File: src/rtl/alu_issue_seq.sv
// Issue/writeback sequencer wrapping a combinational ALU: IDLE->EXEC->WB.
// Optional ALU_ISSUE_SATFLAG_EN flags clamp-valued writeback results.
module alu_issue_seq #(
  parameter int N  = 16,
  parameter int C  = 6,
  parameter int S  = 5,
  parameter int RA = 3
) (
  input  logic                  clk,
  input  logic                  rst_n,
  input  logic                  instr_valid,
  output logic                  instr_ready,
  input  logic [C+3*RA+S-1:0]   instr,
  input  logic [N-1:0]          instr_imm,
  input  logic                  ld_valid,
  input  logic [RA-1:0]         ld_addr,
  input  logic [N-1:0]          ld_data,
  input  logic [RA-1:0]         rd_addr,
  output logic [N-1:0]          rd_data,
  output logic [C-1:0]          alu_opcode,
  output logic [N-1:0]          alu_a,
  output logic [N-1:0]          alu_b,
  output logic [S-1:0]          alu_shift,
  input  logic [N-1:0]          alu_y,
  output logic                  done,
  output logic                  illegal,
  output logic                  sat_flag
);

  localparam int IW = C + 3*RA + S;
  localparam int D  = 1 << RA;

  typedef enum logic [1:0] {
    IDLE,
    EXEC,
    WB
  } state_e;

  function automatic logic is_imm(
    input logic [C-1:0] op
  );
    case (int'(op))
      2, 4, 6, 8, 10,
      12, 16, 18, 20: return 1'b1;
      default:        return 1'b0;
    endcase
  endfunction

  function automatic logic is_wr(
    input logic [C-1:0] op
  );
    return ((int'(op) >= 1)  &&
            (int'(op) <= 12)) ||
           ((int'(op) >= 15) &&
            (int'(op) <= 26));
  endfunction

  logic [C-1:0]  f_op;
  logic [RA-1:0] f_rd;
  logic [RA-1:0] f_ra;
  logic [RA-1:0] f_rb;
  logic [S-1:0]  f_sh;

  assign f_op = instr[IW-1 -: C];
  assign f_rd = instr[S+3*RA-1 -: RA];
  assign f_ra = instr[S+2*RA-1 -: RA];
  assign f_rb = instr[S+RA-1 -: RA];
  assign f_sh = instr[S-1:0];

  state_e        state_q, state_d;
  logic [N-1:0]  rf_q [D];
  logic [N-1:0]  rf_d [D];
  logic [C-1:0]  opc_q, opc_d;
  logic [N-1:0]  a_q, a_d;
  logic [N-1:0]  b_q, b_d;
  logic [S-1:0]  sh_q, sh_d;
  logic [RA-1:0] rd_q, rd_d;
  logic [N-1:0]  res_q, res_d;
  logic          done_q, done_d;
  logic          ill_q, ill_d;
  logic          accept;
  logic          ex_wr;
  logic          ex_nop;

  assign instr_ready = (state_q == IDLE);
  assign accept      = instr_valid && instr_ready;
  assign ex_wr       = is_wr(opc_q);
  assign ex_nop      = (opc_q == '0);

  always_comb begin
    state_d = state_q;
    opc_d   = opc_q;
    a_d     = a_q;
    b_d     = b_q;
    sh_d    = sh_q;
    rd_d    = rd_q;
    res_d   = res_q;
    done_d  = 1'b0;
    ill_d   = 1'b0;
    unique case (state_q)
      IDLE: begin
        if (accept) begin
          opc_d   = f_op;
          a_d     = rf_q[f_ra];
          b_d     = is_imm(f_op) ?
                    instr_imm :
                    rf_q[f_rb];
          sh_d    = f_sh;
          rd_d    = f_rd;
          state_d = EXEC;
        end
      end
      EXEC: begin
        res_d   = alu_y;
        done_d  = ex_wr || ex_nop;
        ill_d   = !(ex_wr || ex_nop);
        state_d = WB;
      end
      WB: begin
        state_d = IDLE;
      end
      default: begin
        state_d = IDLE;
      end
    endcase
  end

  // External load first so a same-address writeback overrides it.
  always_comb begin
    for (int i = 0; i < D; i++) begin
      rf_d[i] = rf_q[i];
    end
    if (ld_valid) begin
      rf_d[ld_addr] = ld_data;
    end
    if ((state_q == WB) && ex_wr) begin
      rf_d[rd_q] = res_q;
    end
  end

  always_ff @(posedge clk or negedge rst_n) begin
    if (!rst_n) begin
      state_q <= IDLE;
      opc_q   <= '0;
      a_q     <= '0;
      b_q     <= '0;
      sh_q    <= '0;
      rd_q    <= '0;
      res_q   <= '0;
      done_q  <= 1'b0;
      ill_q   <= 1'b0;
      for (int i = 0; i < D; i++) begin
        rf_q[i] <= '0;
      end
    end else begin
      state_q <= state_d;
      opc_q   <= opc_d;
      a_q     <= a_d;
      b_q     <= b_d;
      sh_q    <= sh_d;
      rd_q    <= rd_d;
      res_q   <= res_d;
      done_q  <= done_d;
      ill_q   <= ill_d;
      for (int i = 0; i < D; i++) begin
        rf_q[i] <= rf_d[i];
      end
    end
  end

`ifdef ALU_ISSUE_SATFLAG_EN
  logic sat_q, sat_d;

  // A NOP may carry X on alu_y; the write gate masks it.
  always_comb begin
    sat_d = 1'b0;
    if ((state_q == EXEC) && ex_wr) begin
      sat_d = (alu_y == N'('h7FFF)) ||
              (alu_y == N'('hFFFF));
    end
  end

  always_ff @(posedge clk or negedge rst_n) begin
    if (!rst_n) begin
      sat_q <= 1'b0;
    end else begin
      sat_q <= sat_d;
    end
  end

  assign sat_flag = sat_q;
`else
  assign sat_flag = 1'b0;
`endif

  assign rd_data    = rf_q[rd_addr];
  assign alu_opcode = opc_q;
  assign alu_a      = a_q;
  assign alu_b      = b_q;
  assign alu_shift  = sh_q;
  assign done       = done_q;
  assign illegal    = ill_q;

endmodule

File: config.mk
export PLATFORM = asap7
export DESIGN_NAME = alu_issue_seq
export DESIGN_NICKNAME = d
export VERILOG_FILES = /design/src/rtl/alu_issue_seq.sv
export SDC_FILE = /design/constraint.sdc
export NUM_CORES = 1
export LEC_CHECK = 0
export BUFFER_PORTS_ARGS = -buffer_cell BUFx2_ASAP7_75t_R
export CELL_PAD_IN_SITES_DETAIL_PLACEMENT = 1
export CELL_PAD_IN_SITES_GLOBAL_PLACEMENT = 2
export CORE_UTILIZATION = 36
export CORNER = BC
export DETAILED_ROUTE_END_ITERATION = 8
export PLACE_DENSITY_LB_ADDON = 0.08
export SLEW_MARGIN = 20
export SYNTH_ARGS = -nofsm -noshare
export SYNTH_HDL_FRONTEND = slang
export SYNTH_SLANG_ARGS = --single-unit
File: constraint.sdc
# times in ps, capacitances in fF
create_clock -name clk -period 220 [get_ports clk]
set_clock_uncertainty 20 [all_clocks]
set_input_delay 33 -clock clk [delete_from_list [all_inputs] [get_ports clk]]
set_output_delay 33 -clock clk [all_outputs]
set_load 10 [all_outputs]
==> summary.txt, run 1 <==
Placement
  – HPWL Detailed: 5.38 mm
  – Inst Count DP: 2165
  – Placer Congestion: 0.607
  – Pre-CTS worst setup slack: -26.5 ps
  – Port Buffer Count: 139
  – Placed cell areas: 232 sq um

Synth
  – Post-synth top area share: 37.0%
  – Area leader, netlist: DFFASRHQNx1
  – Post-synthesis sequential area ratio: 37.0%
  – Top cells by area, synth: DFFASRHQNx1 (37%), OA211x2 (15%), NAND2x1 (14%), AO21x1 (8.7%), OA21x2 (4.5%)
  – Mean Syn Cell Area: 0.124 sq um
  – Syn. warnings: 1
  – Mapped Cells: 1603
  – Synthesis-stage register bit count: 194
  – Post-synth design cell area: 199 sq um
  – Synth unique cells: 29

Clock network
  – CTS Buf Count: 17
  – Clock sink total: 194
  – CTS max path bufs: 2
  – CTS tree: built
  – Clock latency on the worst-skew pair: 66 ps
  – Clk root buf: BUFx8
  – Clock slew at reported path FFs: 16 ps
  – CTS H-tree depth: 4

Power
  – Gate power share: 54.9%
  – Pint: 0.00515 W
  – P_sw: 0.00340 W
  – PwrDens: 31200 nW/um^2
  – LEAKAGE: 158 nW
  – Power, Total: 0.00855 W
  – Switching share of power: 39.8%
  – Clock Power Share: 16.5%
  – Flop pwr share: 28.5%
  – Max IR drop VDD: 8.70 mV

Worst setup path
  – Critical Path Sink Type: output port
  – Crit path DAT: 212 ps
  – Data required, critical path: 167 ps
  – CP cell instances: INVx2, OA211x2, OR3x1, AND2x2, BUFx6f
  – Family with the most delay on the worst path: flip-flops
  – Critical Path Fanout Max: 3
  – Critical-path top delay cell: DFFASRHQNx1
  – Worst Path Buf+Inv: 2
  – Peak per-stage delay on the critical path: 46 ps
  – Setup CP Type: reg2out
  – Crit start category: flip-flop

Drt
  – M4 WL post-DR: 838 um
  – TritonRoute pass-1 iters: 4
  – Antenna-violating nets left: 0
  – Routed wire length: 7.67 mm
  – Routed M2 length: 3.15 mm
  – M3 WL: 3.53 mm
  – Post-route DRC: 0
  – DR WL/cell: 3.03 um
  – DRT iter0 DRCs: 472
  – Routed vias: 19400
  – Vias per std cell: 7.66

Timing
  – Slew @ Worst Pin: 112 ps
  – Fin worst setup slack: -44.6 ps
  – Fmax achieved: 3780 MHz
  – Slew headroom: 65.1%
  – Hold slack: 2.20 ps
  – Fin. Hold Viols: 0
  – Fin crit share: 120%
  – Final Setup Violations: 147
  – Max Transition Viols Final: 0
  – Tmin final: 265 ps
  – RSZ-0062 raised after global routing: yes

Floorplanning
  – Die Height: 25.5 um
  – Die area: 650 sq um
  – # rows: 86
  – Core Area: 544 sq um
  – Top Ports: 141
  – Die Span X: 25.5 um
  – Initial Util: 36.5%

Global route
  – First-pass GRT wire length: 10.8 mm
  – Vias in the first global route: 17000
  – Congestion Overflow GR: 0
  – Largest net degree at the start of global routing: 33
  – Overall Global Routing Usage: 14.0%

Run
  – Max cap viols: 0

Finish
  – Layout cell share with drive strength beyond 1: 51.0%
  – Most frequent cells in the layout: NAND2x1 (312), BUFx2 (300), BUFx3 (264)
  – Layout area overhead: 38.0%
  – ANT cells: 0
  – NumNets Final: 2424
  – Commonest non-fill, non-tap cell in the layout: NAND2x1
  – Post-route non-filler standard cell count: 2531
  – Post-route cell area: 274 sq um

Outcome
  – Violated checks: setup timing
  – Status: finished with violations

Worst hold path
  – Hold Crit Class: in2reg
logic make-up after synthesis:
logic type	Yosys count	synth area share (%)
compound gates	560	29.4
buf+inv	290	8.50
simple gates	556	25.0
other cells	2	0.0440
flops	194	37.0
xor+xnor	1	0.0880
tightest hold or removal path, stage by stage:
cell and delay, ps:
BUFx2 10, BUFx2 12, BUFx2 12, AO21x1 14, OA22x2 17
cell usage after synthesis (all sizes together):
cell         n
AND2        36
AND4         6
NOR2        67
AND3        20
NAND3        1
OAI21        2
INV        159
DFFASRHQN  194
TIELO        1
AND5         1
OR3         76
OR2          1
OA211      252
OA22        10
OR4         28
XOR2         1
TIEHI        1
AOI21        2
OA21        88
AO21       206
BUF        131
OR5          7
NAND2      313
cell type report:
| type | instances | area [sq um] |
|---|---|---|
| Inverter | 159 | 7.98 |
| Clock inverter | 15 | 2.89 |
| Tie cell | 195 | 8.53 |
| Clock buffer | 17 | 5.31 |
| Multi-Input combinational cell | 1122 | 112 |
| Sequential cell | 194 | 73.5 |
| Fill cell | 3912 | 270 |
| Tap cell | 172 | 5.02 |
| Timing Repair Buffer | 657 | 59.3 |
power by group through the flow:
stage	Sequential [W]	Combinational [W]	Clock, W
finish	0.00244	0.00470	0.00141
global route	0.00246	0.00484	0.00147
CTS	0.00241	0.00455	0.00143
floorplan	0.00247	0.00267	0
global placement	0.00243	0.00370	0
detailed placement	0.00244	0.00373	0
path summary, 6_finish.rpt:
kind / end / cells past startpoint / slack (ps) / start
min reg2reg: alu_a[0] / 2 / 29 / alu_a[0]
min in group asynchronous: rf_q[57] / 5 / 13 / rst_n
min: alu_b[14] / 5 / 2 / instr_imm[14]
max in group asynchronous: alu_shift[1] / 5 / 112 / rst_n
max reg2reg: rf_q[108] / 8 / -36 / alu_opcode[0]
max: rd_data[15] / 5 / -45 / rf_q[127]
state kept, by name (all words and copies together) (netlist names):
| name | flops |
|---|---|
| rf_q | 128 |
| alu_a | 16 |
| alu_b | 16 |
| res_q | 16 |
| alu_opcode | 6 |
| alu_shift | 5 |
| rd_q | 3 |
| state_q | 2 |
| done | 1 |
| illegal | 1 |
per-stage QoR:
stage | util (%) | setup TNS (ps)
6_report | 50.4 | -4031
5_1_grt | 50.4 | -4918
4_1_cts | 49.6 | -3608
3_5_place_dp | 42.7 | -2438
3_3_place_gp | 42.7 | -2187
2_1_floorplan | - | -1134
routing by layer:
| layer | GRT usage, % | part of all wire (%) |
|---|---|---|
| M7 | 0 | 0 |
| M6 | 0 | 0 |
| M5 | 2.43 | 2.0 |
| M4 | 4.35 | 11 |
| M3 | 26.5 | 46 |
| M2 | 35.4 | 41 |
repair_timing:
| item | in CTS | in global routing |
|---|---|---|
| hold buffers | 182 | 0 |
| resized for setup | 175 | 43 |
| endpoints found under the hold margin | 202 | 0 |
| gates cloned | 11 | 3 |
| endpoints found under the setup margin | 161 | 167 |
| setup buffers | 118 | 21 |
| pin swaps | 64 | 15 |
Power figures use the tool's default switching activity.
==> run 2, diff against run 1 <==
- CORE_UTILIZATION: 36 -> 40
- clock period: 220 -> 250 ps (I/O delays scaled with it)
==> run 2 against run 1 <==
Effect of this change:
- the flow still finishes with violations (setup timing)
- non-clock buffer count is 104 lower
- via count is 2.1% lower
- combinational power is 19% lower
- flip-flop and latch count stayed put
- core utilization is 3.0 points higher
- global-route usage is 1.3 points higher
==> summary.txt, run 2 (synthesis gave the netlist of run 1 again) <==
Clock network
  – CTS Buf Count: 17
  – CTS H-tree depth: 4
  – Clock latency on the worst-skew pair: 65 ps
  – CTS max path bufs: 2
  – Clock slew at reported path FFs: 11 ps
  – Clock sink total: 194
  – CTS tree: built
  – Clk root buf: BUFx8

Finish
  – Largest Register: rf_q
  – Layout area overhead: 32.4%
  – Post-route cell area: 263 sq um
  – Max FFs per register: 128
  – Fillers: 3638
  – Most frequent cells in the layout: NAND2x1 (313), BUFx2 (272), OA211x2 (252)
  – NumNets Final: 2315
  – Layout cell share with drive strength beyond 1: 47.3%
  – Commonest non-fill, non-tap cell in the layout: NAND2x1
  – ANT cells: 0

Timing
  – Final Setup Violations: 91
  – Fin. Hold Viols: 0
  – Slew headroom: 62.6%
  – Fin crit share: 106%
  – Hold slack: 2.21 ps
  – RSZ-0062 raised after global routing: yes
  – Fin worst setup slack: -14.0 ps
  – Tmin final: 264 ps
  – TNS Setup: -507 ps
  – Slew @ Worst Pin: 120 ps
  – Max Transition Viols Final: 0
  – Fmax achieved: 3790 MHz

Drt
  – Routed M2 length: 2.90 mm
  – DR WL/cell: 3.18 um
  – Vias per std cell: 7.87
  – Post-route DRC: 0
  – Routed vias: 19000
  – Routed wire length: 7.68 mm
  – TritonRoute pass-1 iters: 7
  – DRT iter0 DRCs: 574
  – Antenna-violating nets left: 0
  – M4 WL post-DR: 1.04 mm
  – M3 WL: 3.59 mm

Floorplanning
  – # rows: 82
  – Die Height: 24.3 um
  – Core Area: 493 sq um
  – Die Span X: 24.3 um
  – Die area: 590 sq um
  – Initial Util: 40.4%
  – Top Ports: 141

Placement
  – HPWL Detailed: 5.18 mm
  – Port Buffer Count: 139
  – Placed cell areas: 228 sq um
  – Placer Congestion: 0.622

Power
  – LEAKAGE: 152 nW
  – Power, Total: 0.00727 W
  – PwrDens: 27600 nW/um^2
  – Max IR drop VDD: 9.09 mV

Worst setup path
  – Crit path DAT: 291 ps
  – Crit start category: flip-flop
  – Setup CP Type: reg2reg
  – Critical Path Fanout Max: 8
  – RR Startpoint: alu_opcode[1]
  – R2r setup slk: -14 ps
  – Reg2Reg Capture Point: rf_q[104]
  – Critical Path Sink Type: flip-flop
  – Data required, critical path: 277 ps
  – Worst Reg2Reg Path Length in Cells: 8

Global route
  – Largest net degree at the start of global routing: 52
  – First-pass GRT wire length: 10.6 mm
  – Congestion Overflow GR: 0
  – Vias in the first global route: 16300
  – Overall Global Routing Usage: 15.3%

Outcome
  – Violated checks: setup timing
  – Status: finished with violations

Worst hold path
  – Hold Crit Class: in2reg
  – Hold Path Origin: instr_valid
  – Hold EP: alu_a[10]
  – Hold Path Stages: 4

Run
  – Max cap viols: 0
==> run 2: power breakdown <==
part           total [W]  internal, W  leakage [nW]  switching [W]
Clock            0.00129     0.000743          7.00       0.000549
Combinational    0.00380      0.00193           122        0.00187
Sequential       0.00217      0.00174          23.2       0.000439
==> run 2: worst max path at each step <==
stage                   from          to  slack [ps]  cells past startpoint
2_1_floorplan  alu_opcode[4]    rf_q[79]           1                      7
3_3_place_gp   alu_opcode[1]    rf_q[74]           2                      6
3_5_place_dp   alu_opcode[0]     rf_q[9]       0.008                      7
4_1_cts            rf_q[102]  rd_data[6]         -16                      5
5_1_grt             rf_q[99]  rd_data[3]         -19                      5
6_report       alu_opcode[1]   rf_q[104]         -14                      8
==> run 2: stage by stage <==
stage	std cells	util [%]	setup slack [ps]
after CTS	2392	52.4	-16.1
after floorplan	1796	-	1.42
after global routing	2414	53.4	-19.2
after detailed placement	2110	46.3	0.00837
final	2414	53.4	-14.0
after global placement	2110	46.3	1.97
==> run 2: critical path, cell delays in order, from the launching register on <==
cell and delay, ps:
DFFASRHQNx1 47, BUFx3 18, OAI21x1 7, OA211x2 33, BUFx6f 19, OR4x2 44, BUFx6f 22, NOR2x2 9
AO21x1 15
==> run 2: timing repair <==
item	in CTS	in global routing
hold buffers	149	2
setup buffers	98	16
endpoints found under the hold margin	188	2
pin swaps	63	64
cloned	3	6
resized for setup	106	59
setup endpoints to repair	64	134
==> run 2: area by class of cell <==
type                       instances  area [sq um]  area share, %
tie                              195          8.53           3.24
multi-input combinational       1117           110           41.8
sequential                       194          73.5           27.9
clock inverter                     9          1.82          0.692
clock buffer                      23          6.27           2.38
tap                              164          4.78           1.82
timing repair buffer             553          50.6           19.2
inverter                         159          7.71           2.93
==> run 2: metal layers <==
| layer | vias to the layer above | part of all wire [%] | track usage (%) |
|---|---|---|---|
| M1 | 6610 | - | - |
| M2 | 10800 | 38 | 37.2 |
| M3 | 1479 | 47 | 29.4 |
| M4 | 126 | 14 | 5.89 |
| M5 | 2 | 1.9 | 2.61 |
| M6 | 0 | 0.039 | 0 |
| M7 | - | 0 | 0 |
==> run 3, diff against run 2 <==
--- a/config.mk
+++ b/config.mk
@@ -10,2 +10,3 @@
 export CELL_PAD_IN_SITES_GLOBAL_PLACEMENT = 2
+export CORE_MARGIN = 2.5
 export CORE_UTILIZATION = 40
--- a/constraint.sdc
+++ b/constraint.sdc
@@ -5,2 +5,2 @@
 set_output_delay 37.5 -clock clk [all_outputs]
-set_load 10 [all_outputs]
+set_load 1 [all_outputs]
==> run 3 against run 2 <==
Effect of this change:
- the run still ends with setup timing unresolved
- register-to-register slack worse by 2 ps
- sequential power up 2%
- global-route usage decreased by 2.9 points
- sequential share of layout area down 0.091 points
- flip-flop and latch count stayed put
- critical path depth unchanged
- combinational power shrank 7.4%
- first-iteration DRC count is 25% lower
- largest cell class unchanged
==> summary.txt, run 3 (synthesis gave the netlist of run 1 again) <==
Outcome
  – Violated checks: setup timing
  – Status: finished with violations

Worst setup path
  – Worst Reg2Reg Path Length in Cells: 8
  – Critical-path top delay cell: DFFASRHQNx1
  – R2r setup slk: -16 ps
  – CP cell instances: BUFx3, XOR2x1, OA211x2, BUFx3, OR4x2, BUFx3, OAI21x1, OA21x2
  – Critical Path Fanout Max: 8
  – Data required, critical path: 278 ps
  – Worst setup startpoint: alu_opcode[1]
  – Crit start category: flip-flop
  – Critical Path Sink Type: flip-flop
  – Setup CP Type: reg2reg
  – Peak per-stage delay on the critical path: 47 ps
  – Family with the most delay on the worst path: buffers and inverters
  – RR Startpoint: alu_opcode[1]
  – Worst Path Buf+Inv: 3
  – Reg2Reg Capture Point: rf_q[69]
  – Crit path DAT: 294 ps
  – CP dominant cell by count: BUFx3

Clock network
  – CTS H-tree depth: 4
  – CTS Buf Count: 17
  – Clk root buf: BUFx8
  – Clock sink total: 194
  – CTS max path bufs: 2
  – Clock latency on the worst-skew pair: 66 ps
  – Clock slew at reported path FFs: 13 ps
  – CTS tree: built

Placement
  – Pre-CTS worst setup slack: -6.23 ps
  – Placer Congestion: 0.587
  – Port Buffer Count: 139
  – HPWL Detailed: 5.19 mm

Timing
  – TNS Setup: -1172 ps
  – Fmax achieved: 3760 MHz
  – Fin worst setup slack: -15.9 ps
  – Hold slack: 4.07 ps
  – Tmin final: 266 ps
  – Fin. Hold Viols: 0
  – RSZ-0062 raised after global routing: yes
  – Max Transition Viols Final: 0
  – Slew headroom: 60.1%
  – Fin crit share: 106%
  – Slew @ Worst Pin: 128 ps
  – Final Setup Violations: 129

Finish
  – Layout cell share with drive strength beyond 1: 47.7%
  – Max FFs per register: 128
  – NumNets Final: 2348
  – Fillers: 3635
  – Most frequent cells in the layout: NAND2x1 (313), BUFx2 (270), BUFx3 (258)
  – ANT cells: 0
  – Largest Register: rf_q
  – Commonest non-fill, non-tap cell in the layout: NAND2x1
  – Layout area overhead: 32.9%

Global route
  – Vias in the first global route: 16700
  – Largest net degree at the start of global routing: 55
  – First-pass GRT wire length: 11.0 mm
  – Overall Global Routing Usage: 12.4%
  – Congestion Overflow GR: 0

Drt
  – M4 WL post-DR: 1.25 mm
  – DR WL/cell: 3.26 um
  – TritonRoute pass-1 iters: 4
  – Vias per std cell: 7.83
  – Routed wire length: 7.97 mm
  – M3 WL: 3.61 mm
  – Routed M2 length: 2.93 mm
  – DRT iter0 DRCs: 430
  – Antenna-violating nets left: 0
  – Routed vias: 19100
  – Post-route DRC: 0

Power
  – LEAKAGE: 150 nW
  – Power, Total: 0.00700 W
  – Max IR drop VDD: 9.49 mV
  – PwrDens: 26500 nW/um^2

Worst hold path
  – Hold EP: rf_q[105]
  – Hold Crit Class: in2reg
  – Hold Path Origin: ld_data[9]
  – Hold Path Stages: 4

Floorplanning
  – Die Span X: 27.3 um
  – Die area: 745 sq um
  – Core Area: 487 sq um
  – # rows: 81
  – Initial Util: 40.9%
  – Die Height: 27.3 um
  – Top Ports: 141

Run
  – Max cap viols: 0
run 3: cell count changes in the layout (fill, tap and decap cells not counted), moves of 3 or more:
cell / previous run / this run
AND4x1: 6 / 3
AND4x2: 0 / 3
BUFx12f: 7 / 1
BUFx3: 200 / 258
BUFx6f: 72 / 52
CKINVDCx5p33: 1 / 4
INVx1: 108 / 118
INVx2: 50 / 40
NOR2x1: 39 / 42
NOR2x2: 28 / 25
run 3: cell type report:
| cell class | count | area, sq um | share of cell area, % |
|---|---|---|---|
| clock buffer | 18 | 5.54 | 2.10 |
| clock inverter | 14 | 3.19 | 1.21 |
| inverter | 159 | 7.57 | 2.87 |
| multi-input combinational | 1119 | 110 | 41.8 |
| sequential | 194 | 73.5 | 27.8 |
| tap | 162 | 4.72 | 1.79 |
| tie | 195 | 8.53 | 3.23 |
| timing repair buffer | 584 | 50.8 | 19.2 |
run 3: what timing repair did:
action | 4_1_cts | 5_1_grt
endpoints found under the setup margin | 57 | 138
pin swaps | 110 | 45
gates resized for setup | 68 | 60
setup buffers | 157 | 28
endpoints found under the hold margin | 201 | 3
hold buffers | 147 | 2
cloned | 8 | 7
run 3: worst max path at each step:
stage                        endpoint  slack [ps]  depth (start not counted)
after floorplan              rf_q[79]           9                          7
after global placement       rf_q[73]          -4                          6
after detailed placement     rf_q[72]          -6                          6
after CTS                 rd_data[15]         -15                          5
after global routing         rf_q[57]         -21                         10
final                        rf_q[69]         -16                          8
run 3: routing by layer:
layer | up-vias | global-route usage, %
M1 | 6682 | -
M2 | 10800 | 29.3
M3 | 1521 | 23.3
M4 | 122 | 6.07
M5 | 2 | 2.22
M6 | 0 | 0
M7 | - | 0
run 3: worst min-delay path, cell delays in order:
cell,delay [ps]
BUFx2,10
BUFx2,19
OA21x2,19
AO21x1,13
run 3: power by group:
group | switching, W | internal [W] | total [W]
sequential | 0.000476 | 0.00173 | 0.00221
clock | 0.000586 | 0.000691 | 0.00128
combinational | 0.00151 | 0.00200 | 0.00352
run 3: stage by stage:
step / area, sq um / util [%] / std cells
2_1_floorplan: 207 / - / 1796
3_3_place_gp: 224 / 46.0 / 2070
3_5_place_dp: 224 / 46.0 / 2070
4_1_cts: 259 / 53.3 / 2414
5_1_grt: 264 / 54.3 / 2445
6_report: 264 / 54.3 / 2445
